==> config.mk <==
export PLATFORM = asap7
export DESIGN_NAME = traffic_source_gen_flat
export DESIGN_NICKNAME = d
export VERILOG_FILES = /design/src/rtl/traffic_source_gen_if.sv /design/src/rtl/traffic_source_gen.sv /design/src/flat_wrapper.sv
export SDC_FILE = /design/constraint.sdc
export NUM_CORES = 1
export LEC_CHECK = 0
export BUFFER_PORTS_ARGS = -buffer_cell BUFx2_ASAP7_75t_R
export CORE_MARGIN = 3
export CORE_UTILIZATION = 50
export CORNER = BC
export CTS_BUF_LIST = BUFx16f_ASAP7_75t_R
export DETAILED_ROUTE_END_ITERATION = 12
export GPL_ROUTABILITY_DRIVEN = 0
export HOLD_SLACK_MARGIN = 5.0
export MAX_ROUTING_LAYER = M5
export PLACE_DENSITY = 0.71
export SLEW_MARGIN = 20
export SYNTH_ARGS = -nofsm -noshare
export SYNTH_HDL_FRONTEND = slang
export SYNTH_SLANG_ARGS = --single-unit
==> constraint.sdc <==
# times in ps, capacitances in fF
create_clock -name clk -period 715 [get_ports clk]
set_clock_uncertainty 15 [all_clocks]
set_input_delay 107.25 -clock clk [delete_from_list [all_inputs] [get_ports clk]]
set_output_delay 107.25 -clock clk [all_outputs]
set_load 2 [all_outputs]
==> src/rtl/traffic_source_gen_if.sv <==
// Source-side bundle for traffic_source_gen: control inputs, table config port and the
// request/data output handshake. master = the traffic source, slave = its consumer.
`timescale 1ns/1ps
interface traffic_source_gen_if #(
  parameter int unsigned ADDR_W    = 4,
  parameter int unsigned PAYLOAD_W = 8
);
  localparam int unsigned CFG_W  = (ADDR_W > PAYLOAD_W) ? ADDR_W : PAYLOAD_W;
  localparam int unsigned DATA_W = PAYLOAD_W + ADDR_W;

  logic              send;
  logic              busy;
  logic              restart;
  logic              cfg_we;
  logic              cfg_sel;
  logic [7:0]        cfg_addr;
  logic [CFG_W-1:0]  cfg_wdata;
  logic              req;
  logic [DATA_W-1:0] data;
  logic              done;
  logic [15:0]       sent_count;

  modport master (
    input  send, busy, restart, cfg_we, cfg_sel, cfg_addr, cfg_wdata,
    output req, data, done, sent_count
  );

  modport slave (
    output send, busy, restart, cfg_we, cfg_sel, cfg_addr, cfg_wdata,
    input  req, data, done, sent_count
  );
endinterface

==> src/rtl/traffic_source_gen.sv <==
// Table-driven traffic source: sweeps dest_tab MSG_SIZE times, issuing {payload, dest} requests.
// Optional LFSR injection-rate limiter enabled by defining SRC_RATE_LIMIT_EN.
`timescale 1ns/1ps
module traffic_source_gen #(
  parameter int unsigned ID        = 0,
  parameter int unsigned ADDR_W    = 4,
  parameter int unsigned PAYLOAD_W = 8,
  parameter int unsigned DESTS     = 16,
  parameter int unsigned MSG_SIZE  = 3,
  parameter int unsigned PIR       = 16,
  parameter logic [7:0]  SEED      = 8'hA5
) (
  input  logic                  clk,
  input  logic                  reset,
  traffic_source_gen_if.master  bus
);
  localparam int unsigned DATA_W = PAYLOAD_W + ADDR_W;
  localparam int unsigned IDX_W  = (DESTS > 1) ? $clog2(DESTS) : 1;
  localparam int unsigned DIDX_W = (MSG_SIZE > 1) ? $clog2(MSG_SIZE) : 1;

  if (DESTS < 1 || DESTS > 256) begin : g_bad_dests
    $error("traffic_source_gen: DESTS out of range");
  end
  if (MSG_SIZE < 1 || MSG_SIZE > 256) begin : g_bad_msg_size
    $error("traffic_source_gen: MSG_SIZE out of range");
  end
  if (PIR > 255 || SEED == 8'h00) begin : g_bad_rate_cfg
    $error("traffic_source_gen: PIR must fit 8 bits and SEED must be nonzero");
  end

  typedef enum logic [2:0] {S_IDLE, S_DECIDE, S_ISSUE, S_GAP, S_DONE} state_e;

  state_e                state_q, state_d;
  logic [IDX_W-1:0]      index_q, index_d;
  logic [DIDX_W-1:0]     dindex_q, dindex_d;
  logic [DATA_W-1:0]     data_q, data_d;
  logic                  req_q, req_d;
  logic                  done_q, done_d;
  logic [15:0]           cnt_q, cnt_d;

  logic [ADDR_W-1:0]     dest_tab [DESTS];
  logic [PAYLOAD_W-1:0]  pay_tab  [MSG_SIZE];

  logic                  fire_c;
  logic                  last_idx_c, last_slot_c;
  logic [IDX_W-1:0]      adv_index_c;
  logic [DIDX_W-1:0]     adv_dindex_c;
  logic [ADDR_W-1:0]     cur_dest_c;
  logic [PAYLOAD_W-1:0]  cur_pay_c;
  logic                  cfg_ok_c;

`ifdef SRC_RATE_LIMIT_EN
  logic [7:0] lfsr_q, lfsr_d;

  // Fibonacci LFSR, taps 8,6,5,4; free-running so the injection pattern is state-independent
  always_comb begin
    lfsr_d = {lfsr_q[6:0], lfsr_q[7] ^ lfsr_q[5] ^ lfsr_q[4] ^ lfsr_q[3]};
    fire_c = (lfsr_q < 8'(PIR));
  end

  always_ff @(posedge clk or negedge reset) begin
    if (!reset) lfsr_q <= SEED;
    else        lfsr_q <= lfsr_d;
  end
`else
  assign fire_c = 1'b1;
`endif

  assign cur_dest_c = dest_tab[index_q];
  assign cur_pay_c  = pay_tab[dindex_q];

  // Slot advance: inner sweep over destinations, outer over payloads
  always_comb begin
    last_idx_c   = (index_q == IDX_W'(DESTS - 1));
    last_slot_c  = last_idx_c && (dindex_q == DIDX_W'(MSG_SIZE - 1));
    adv_index_c  = last_idx_c ? '0 : index_q + IDX_W'(1);
    adv_dindex_c = (last_idx_c && !last_slot_c) ? dindex_q + DIDX_W'(1) : dindex_q;
  end

  always_comb begin
    state_d  = state_q;
    index_d  = index_q;
    dindex_d = dindex_q;
    data_d   = data_q;
    done_d   = done_q;
    cnt_d    = cnt_q;
    unique case (state_q)
      S_IDLE: begin
        if (bus.restart) begin
          index_d  = '0;
          dindex_d = '0;
          done_d   = 1'b0;
        end else if (bus.send && !done_q) begin
          state_d = S_DECIDE;
        end
      end
      S_DECIDE: begin
        if (cur_dest_c == ADDR_W'(ID)) begin
          index_d  = adv_index_c;
          dindex_d = adv_dindex_c;
          state_d  = last_slot_c ? S_DONE : S_IDLE;
          done_d   = last_slot_c;
        end else if (fire_c) begin
          data_d  = {cur_pay_c, cur_dest_c};
          state_d = S_ISSUE;
        end else begin
          state_d = S_IDLE;
        end
      end
      S_ISSUE: begin
        if (!bus.busy) begin
          state_d = S_GAP;
          cnt_d   = (cnt_q == 16'hFFFF) ? cnt_q : cnt_q + 16'd1;
        end
      end
      S_GAP: begin
        index_d  = adv_index_c;
        dindex_d = adv_dindex_c;
        state_d  = last_slot_c ? S_DONE : S_IDLE;
        done_d   = last_slot_c;
      end
      S_DONE: begin
        if (bus.restart) begin
          index_d  = '0;
          dindex_d = '0;
          done_d   = 1'b0;
          state_d  = S_IDLE;
        end
      end
      default: state_d = S_IDLE;
    endcase
    req_d = (state_d == S_ISSUE);
  end

  always_ff @(posedge clk or negedge reset) begin
    if (!reset) begin
      state_q  <= S_IDLE;
      index_q  <= '0;
      dindex_q <= '0;
      data_q   <= '0;
      req_q    <= 1'b0;
      done_q   <= 1'b0;
      cnt_q    <= '0;
    end else begin
      state_q  <= state_d;
      index_q  <= index_d;
      dindex_q <= dindex_d;
      data_q   <= data_d;
      req_q    <= req_d;
      done_q   <= done_d;
      cnt_q    <= cnt_d;
    end
  end

  // Tables are configuration storage: no reset, writable only while quiescent
  assign cfg_ok_c = bus.cfg_we && (state_q == S_IDLE || state_q == S_DONE);

  always_ff @(posedge clk) begin
    if (cfg_ok_c && !bus.cfg_sel && (32'(bus.cfg_addr) < DESTS))
      dest_tab[IDX_W'(bus.cfg_addr)] <= bus.cfg_wdata[ADDR_W-1:0];
    if (cfg_ok_c && bus.cfg_sel && (32'(bus.cfg_addr) < MSG_SIZE))
      pay_tab[DIDX_W'(bus.cfg_addr)] <= bus.cfg_wdata[PAYLOAD_W-1:0];
  end

  assign bus.req        = req_q;
  assign bus.data       = data_q;
  assign bus.done       = done_q;
  assign bus.sent_count = cnt_q;

endmodule

==> src/flat_wrapper.sv <==
// flat-port wrapper written by rule: the top's interface ports become plain ports
module traffic_source_gen_flat 
#(
  parameter int unsigned ID        = 0,
  parameter int unsigned ADDR_W    = 4,
  parameter int unsigned PAYLOAD_W = 8,
  parameter int unsigned DESTS     = 16,
  parameter int unsigned MSG_SIZE  = 3,
  parameter int unsigned PIR       = 16,
  parameter logic [7:0]  SEED      = 8'hA5
)
  (clk, reset, bus_send, bus_busy, bus_restart, bus_cfg_we, bus_cfg_sel, bus_cfg_addr, bus_cfg_wdata, bus_req, bus_data, bus_done, bus_sent_count);
  traffic_source_gen_if #(.ADDR_W(ADDR_W), .PAYLOAD_W(PAYLOAD_W)) bus_i ();
  input  logic clk;
  input  logic reset;
  input wire logic [$bits(bus_i.send)-1:0] bus_send;
  input wire logic [$bits(bus_i.busy)-1:0] bus_busy;
  input wire logic [$bits(bus_i.restart)-1:0] bus_restart;
  input wire logic [$bits(bus_i.cfg_we)-1:0] bus_cfg_we;
  input wire logic [$bits(bus_i.cfg_sel)-1:0] bus_cfg_sel;
  input wire logic [$bits(bus_i.cfg_addr)-1:0] bus_cfg_addr;
  input wire logic [$bits(bus_i.cfg_wdata)-1:0] bus_cfg_wdata;
  output wire logic [$bits(bus_i.req)-1:0] bus_req;
  output wire logic [$bits(bus_i.data)-1:0] bus_data;
  output wire logic [$bits(bus_i.done)-1:0] bus_done;
  output wire logic [$bits(bus_i.sent_count)-1:0] bus_sent_count;
  assign bus_i.send = bus_send;
  assign bus_i.busy = bus_busy;
  assign bus_i.restart = bus_restart;
  assign bus_i.cfg_we = bus_cfg_we;
  assign bus_i.cfg_sel = bus_cfg_sel;
  assign bus_i.cfg_addr = bus_cfg_addr;
  assign bus_i.cfg_wdata = bus_cfg_wdata;
  assign bus_req = bus_i.req;
  assign bus_data = bus_i.data;
  assign bus_done = bus_i.done;
  assign bus_sent_count = bus_i.sent_count;
  traffic_source_gen #(.ID(ID), .ADDR_W(ADDR_W), .PAYLOAD_W(PAYLOAD_W), .DESTS(DESTS), .MSG_SIZE(MSG_SIZE), .PIR(PIR), .SEED(SEED)) u_core (.clk(clk), .reset(reset), .bus(bus_i));
endmodule
==> flow_metrics.env, run 1 <==
export IMPL_slowest_stage="AO211x2"
export IMPL_cts_hold_buffers=0
export IMPL_critical_path_class="reg -> reg"
export IMPL_ir_drop_mv=2.650
export IMPL_worstMarginPinSlew_ps=154.6
export IMPL_detail_route_wirelength_um=1757
export IMPL_post_place_ws_ps=375.9
export IMPL_cts_root_to_sink_buffers=2
export IMPL_route_vias_total=5883
export IMPL_avgViaCountPerCell=6.739
export IMPL_dp_hpwl_um=1275
export IMPL_cts_tree="done"
export IMPL_clk_insertion_delay_late_ps=48
export IMPL_numClockSinks=127
export IMPL_avgSynthCellArea_um2=0.1302
export IMPL_first_pass_iters=4
export IMPL_clockRootBuffer="BUFx16f"
export IMPL_die_width_um=19.55
export IMPL_crit_required_ps=729
export IMPL_report_final_setup_viol=0
export IMPL_multi_input_comb_area_um2=42.88
export IMPL_grt_max_degree=56
export IMPL_grt_setup_unrepaired="no"
export IMPL_final_max_slew_violation_count=0
export IMPL_fin_setup_tns_ps=0
export IMPL_post_synth_inst_count=705
export IMPL_initial_utilization=0.5140
export IMPL_slew_headroom=0.5168
export IMPL_floorplan_core_area_um2=178.6
export IMPL_synthToLayoutAreaGrowth_pct=11.44
export IMPL_final_min_period_over_clock_period=0.4937
export IMPL_wl_per_cell_um=2.013
export IMPL_hold_worst_slack_ps=27.79
export IMPL_fillers=956
export IMPL_row_count=49
export IMPL_worst_path_buf_inv=2
export IMPL_maximum_capacitance_violations=0
export IMPL_yosys_cell_types=34
export IMPL_first_pass_grt_wire_length_um=2779
export IMPL_max_freq_mhz=2833
export IMPL_tritoncts_num_buffers=17
export IMPL_ys_ff_latch=127
export IMPL_first_global_vias=5469
export IMPL_cts_setup_buffers=0
export IMPL_final_antenna_net_count=0
export IMPL_holdCritPathClass="reg -> reg"
export IMPL_static_leakage_power_nw=68.69
export IMPL_worstSetupStartpointType="register"
export IMPL_crit_family="compound AO/OA/AOI/OAI gates"
export IMPL_drive_gt1_frac=0.3548
export IMPL_critical_path_endpoint_type="register"
export IMPL_nNetsFinal=787
export IMPL_grt_total_usage=0.07191
export IMPL_ctsHtreeMaxLevel=4
export IMPL_worstPathCellList="BUFx3 > INVx2 > OA211x2 > OA33x2 > OA31x2 > NOR2x1 > AO211x2 > OR3x1 > AND2x2"
export IMPL_diodes=0
export IMPL_yosys_warnings=2
export IMPL_synth_yosys_seq_area_share=0.4406
export IMPL_initialDrtViolationCount=126
export IMPL_hold_violations=0
export IMPL_timing_critical_path_arrival_ps=367
export IMPL_grt_overflow=0
export IMPL_num_io_pins=53
export IMPL_p_per_area_nw_per_um2=8550
export IMPL_setup_slack_ps=362.0
export IMPL_run_status="finished, final reports clean"
export IMPL_floorplan_die_height_um=19.55
export IMPL_drc=0
export IMPL_path_clk_slew_ps=9
export IMPL_mappedNetlistArea_um2=91.80
export IMPL_cts_resized_gates=0
export IMPL_final_period_minus_worst_setup_slack_ps=353.0
export IMPL_seq_area_um2=40.44
export IMPL_critical_path_max_fanout=55
export IMPL_numPortBuffers=52
export IMPL_die_area_um2=382.2
export IMPL_slowest_delay_ps=51
==> final timing paths <==
check,startpoint,end,slack [ps],cells past startpoint
worst max-delay path,u_core.index_q[0]$_DFFE_PN0P_,u_core.bus.data[2]$_DFFE_PN0P_,362,9
worst min-delay path,u_core.bus.sent_count[15]$_DFFE_PN0P_,u_core.bus.sent_count[15]$_DFFE_PN0P_,28,1
worst max register to register,u_core.index_q[0]$_DFFE_PN0P_,u_core.bus.data[2]$_DFFE_PN0P_,362,9
worst min register to register,u_core.bus.sent_count[15]$_DFFE_PN0P_,u_core.bus.sent_count[15]$_DFFE_PN0P_,28,1
max in group asynchronous,reset,u_core.index_q[2]$_DFFE_PN0P_,589,1
min in group asynchronous,reset,u_core.bus.sent_count[13]$_DFFE_PN0P_,71,1
==> area by class of cell <==
| type | instances | share of cell area |
|---|---|---|
| inverters | 92 | 0.03977 |
| clock inverters | 12 | 0.006699 |
| flip-flops and latches | 127 | 0.3954 |
| multi-input cells | 434 | 0.4192 |
| repair buffers | 53 | 0.03791 |
| well taps | 98 | 0.02794 |
| tie cells | 39 | 0.01668 |
| clock buffers | 18 | 0.05644 |
==> synth_stat cells, drive strengths merged <==
cell	n	area (µm²)
OAI22	2	0.2916
OR3	31	2.712
INV	92	4.068
OA33	5	0.7290
OR2	20	1.750
AND4	2	0.2041
OA211	38	4.432
OR4	7	0.7290
XNOR2	12	1.925
AND2	12	1.108
AO211	1	0.2333
AO21	15	1.312
OA21	103	10.51
NOR2	9	0.7873
AO32	2	0.2333
DFFHQN	88	25.66
AO221	1	0.1458
OR5	4	0.4666
BUF	51	4.359
OA31	1	0.2187
NAND2	153	13.38
DFFASRHQN	39	14.78
TIEHI	1	0.04374
AND3	7	0.6124
NOR3	1	0.1604
OAI21	8	0.9331
==> kinds of logic (layout without fill, tap and decap cells) <==
kind of cell,Yosys count,in the layout,synth area share
XOR/XNOR,12,12,0.02097
AND/OR/NAND/NOR,246,246,0.2387
flip-flops,127,127,0.4406
AO/OA/AOI/OAI,176,176,0.2074
other,1,39,0.0004765
buffers and inverters,143,175,0.09180
==> layout by cell type, fill, tap and decap left out, types with 2 or more instances in the layout <==
cell type | netlist | layout
OAI22x1 | 2 | 2
OR2x2 | 20 | 20
AND3x1 | 7 | 7
TIEHIx1 | 1 | 39
OR4x1 | 6 | 6
DFFASRHQNx1 | 39 | 39
INVx1 | 90 | 93
BUFx16f | 0 | 18
OA211x2 | 38 | 38
INVx3 | 1 | 3
INVx2 | 1 | 8
AND4x1 | 2 | 2
OA21x2 | 103 | 103
OR3x1 | 31 | 31
DFFHQNx1 | 88 | 88
NOR2x1 | 9 | 9
AO32x1 | 2 | 2
NAND2x1 | 153 | 153
OR5x1 | 4 | 4
OAI21x1 | 8 | 8
OA33x2 | 5 | 5
XNOR2x2 | 12 | 12
AND2x2 | 11 | 11
AO21x1 | 15 | 15
BUFx2 | 41 | 52
==> report_power, final <==
group | switching (mW) | internal, mW | leakage [nW]
Sequential | 0.0299 | 0.287 | 15.5
Combinational | 0.107 | 0.0946 | 47.0
Clock | 0.123 | 0.234 | 6.25
Total | 0.259 | 0.616 | 68.7
==> per-layer routing <==
metal  wire [µm]  global-route usage
M7             0                   -
M6             0                   -
M5            37             0.01415
M4           166             0.02301
M3           830              0.1044
M2           722              0.1275
==> registers in the layout (all words and copies together) (netlist names) <==
name and flops:
u_core.dest_tab 64, u_core.pay_tab 24, u_core.bus.sent_count 16, u_core.bus.data 12, u_core.index_q 4, u_core.state_q 3
u_core.dindex_q 2, u_core.bus.done 1, u_core.bus.req 1
==> through the flow <==
stage	util	area (µm²)	power [mW]	instances
after global routing	0.5727	102.3	0.8972	873
after CTS	0.5727	102.3	0.8780	873
after floorplan	-	93.46	0.5081	743
after detailed placement	0.5366	95.83	0.5238	843
after global placement	0.5366	95.83	0.5212	843
final	0.5727	102.3	0.8746	873
Power figures use the tool's default switching activity.
==> run 2, diff against run 1 <==
- ABC_AREA: default -> 1
- PLACE_DENSITY: 0.71 -> 0.73
- clock period: 715 -> 300 ps (I/O delays scaled with it)
==> flow_metrics.env, run 2 <==
export IMPL_run_status="finished, final reports clean"
export IMPL_hold_violations=0
export IMPL_diodes=0
export IMPL_max_freq_mhz=3447
export IMPL_synthTopCellsByCount="NOR2x1, NAND2x1, INVx1"
export IMPL_timing_critical_path_arrival_ps=305
export IMPL_die_area_um2=408.7
export IMPL_first_global_vias=6157
export IMPL_critical_path_max_fanout=20
export IMPL_most_common_cell_after_layout_fill_and_taps_aside="NOR2x1"
export IMPL_wl_per_cell_um=1.961
export IMPL_final_min_period_over_clock_period=0.9671
export IMPL_numClockSinks=127
export IMPL_route_vias_total=6681
export IMPL_async_reset_ff_frac=0.3071
export IMPL_num_io_pins=53
export IMPL_synth_most_common_cell="NOR2x1"
export IMPL_die_width_um=20.22
export IMPL_yosys_cell_types=32
export IMPL_layout_common_cells="NOR2x1, NAND2x1, INVx1"
export IMPL_synth_yosys_seq_area_share=0.4002
export IMPL_crit_family="buffers and inverters"
export IMPL_slowest_delay_ps=59
export IMPL_avgViaCountPerCell=6.628
export IMPL_crit_required_ps=315
export IMPL_worstPathCellList="INVx2 > BUFx3 > OAI21x1 > INVx1 > OAI21x1 > AOI21x1 > NOR2x1 > NAND2x1 > OAI21x1 > BUFx6f > INVx2 > AO21x2"
export IMPL_wirelength_m2_um=868
export IMPL_drc=0
export IMPL_path_clk_slew_ps=9
export IMPL_ir_drop_mv=10.08
export IMPL_cts_root_to_sink_buffers=2
export IMPL_cts_tree="done"
export IMPL_maximum_capacitance_violations=0
export IMPL_final_antenna_net_count=0
export IMPL_post_synth_inst_count=795
export IMPL_m4_wirelength_um=146
export IMPL_critical_path_endpoint_type="register"
export IMPL_yosys_area_top_type_share=0.2539
export IMPL_clk_insertion_delay_late_ps=47
export IMPL_grt_setup_unrepaired="no"
export IMPL_avgSynthCellArea_um2=0.1271
export IMPL_holdCritPathClass="in -> async"
export IMPL_floorplan_core_area_um2=194.8
export IMPL_worstSetupStartpointType="register"
export IMPL_report_final_setup_viol=0
export IMPL_slew_headroom=0.5932
export IMPL_post_synth_top_flop="DFFHQNx1"
export IMPL_ff2ff_setup_slack_ps=10
export IMPL_seq_area_um2=40.44
export IMPL_ctsHtreeMaxLevel=4
export IMPL_initial_utilization=0.5187
export IMPL_nNetsFinal=916
export IMPL_mappedNetlistArea_um2=101.1
export IMPL_grt_overflow=0
export IMPL_row_count=51
export IMPL_first_pass_iters=2
export IMPL_critical_path_most_common_cell="OAI21x1"
export IMPL_floorplan_die_height_um=20.22
export IMPL_final_max_slew_violation_count=0
export IMPL_fillers=995
export IMPL_yosys_warnings=2
export IMPL_largest_register_ff_count=64
export IMPL_drive_gt1_frac=0.2373
export IMPL_final_cell_utilization_of_the_core=0.5879
export IMPL_m3_length_um=912
export IMPL_dp_hpwl_um=1451
export IMPL_worst_path_buf_inv=5
export IMPL_worstMarginPinSlew_ps=130.2
export IMPL_multi_input_comb_area_um2=52.36
export IMPL_top_area_cells_in_the_synthesized_netlist="DFFHQNx1, DFFASRHQNx1, NOR2x1"
export IMPL_ys_ff_latch=127
export IMPL_hold_worst_slack_ps=5.905
export IMPL_tritoncts_num_buffers=17
export IMPL_fin_setup_tns_ps=0
export IMPL_synthToLayoutAreaGrowth_pct=13.35
export IMPL_grt_total_usage=0.07701
export IMPL_synth_top_cell_by_area="DFFHQNx1"
export IMPL_slowest_stage="DFFASRHQNx1"
export IMPL_critical_path_class="reg -> reg"
export IMPL_static_leakage_power_nw=70.25
export IMPL_clockRootBuffer="BUFx16f"
export IMPL_registers_top_by_ff_count="u_core.dest_tab"
export IMPL_grt_max_degree=40
export IMPL_initialDrtViolationCount=148
export IMPL_first_pass_grt_wire_length_um=3140
export IMPL_detail_route_wirelength_um=1977
export IMPL_numPortBuffers=52
export IMPL_cts_resized_gates=0
export IMPL_final_period_minus_worst_setup_slack_ps=290.1
export IMPL_p_per_area_nw_per_um2=24990
run 2: cell types whose count changed after synthesis, sizes merged, moves of 10 or more:
cell,change
OR2,-20
XNOR2,-11
OR3,-30
INV,+10
NOR2,+120
XOR2,+10
AOI21,+35
OA211,-38
BUF,-20
OAI21,+49
NAND2,-29
AND3,+13
OA21,-34
AO21,+34
run 2: cells by family (layout without fill, tap and decap cells):
family / Yosys count / count (layout) / share of synthesized area
and+or+nand+nor: 302 / 302 / 0.2665
AOI/OAI and AO/OA: 221 / 221 / 0.2342
buffers and inverters: 133 / 206 / 0.08123
DFF: 127 / 127 / 0.4002
xor gates and xnor gates: 11 / 11 / 0.01746
other: 1 / 39 / 0.0004328
run 2: path summary, 6_finish.rpt:
| path | cells after the start | endpoint | start |
|---|---|---|---|
| hold / removal | 1 | u_core.bus.sent_count[15]$_DFFE_PN0P_ | reset |
| setup reg to reg | 12 | u_core.bus.data[11]$_DFFE_PN0P_ | u_core.index_q[1]$_DFFE_PN0P_ |
| max in group asynchronous | 1 | u_core.index_q[3]$_DFFE_PN0P_ | reset |
| setup / recovery | 12 | u_core.bus.data[11]$_DFFE_PN0P_ | u_core.index_q[1]$_DFFE_PN0P_ |
| hold reg to reg | 1 | u_core.bus.done$_DFFE_PN0P_ | u_core.bus.done$_DFFE_PN0P_ |
| min in group clk | 3 | u_core.state_q[0]$_DFF_PN0_ | bus_busy |
run 2: final cells by class:
type	instances	area share
multi-input cells	534	0.4571
inverters	102	0.04022
repair buffers	72	0.05092
tie cells	39	0.01489
clock inverters	15	0.01018
well taps	102	0.02597
flip-flops and latches	127	0.3531
clock buffers	17	0.04761
run 2: stage by stage:
step	area [µm²]	setup WS, ps	power (mW)	cells
after floorplan	102.7	56.97	1.884	833
after global placement	107.3	-2.354	1.997	970
after detailed placement	107.3	-6.587	2.002	970
after CTS	114.5	13.04	2.878	1008
after global routing	114.5	1.373	2.957	1008
final	114.5	9.877	2.862	1008
run 2: report_power, final:
group          internal, mW  switching [mW]  leakage (nW)
registers             0.733          0.0595          16.5
logic                 0.469           0.733          47.4
clock network         0.541           0.326          6.36
total                  1.74            1.12          70.3
run 2: layer usage:
layer / part of all wire / global-route usage / up-vias
M7: 0 / - / -
M6: 0 / - / 0
M5: 0.025 / 0.01552 / 0
M4: 0.074 / 0.01403 / 42
M3: 0.46 / 0.1127 / 328
M2: 0.44 / 0.1446 / 3622
M1: - / - / 2689
run 2: timing repair:
action,in CTS,in global routing
endpoints found under the hold margin,6,0
hold buffers,4,0
endpoints found under the setup margin,14,0
setup buffers,2,0
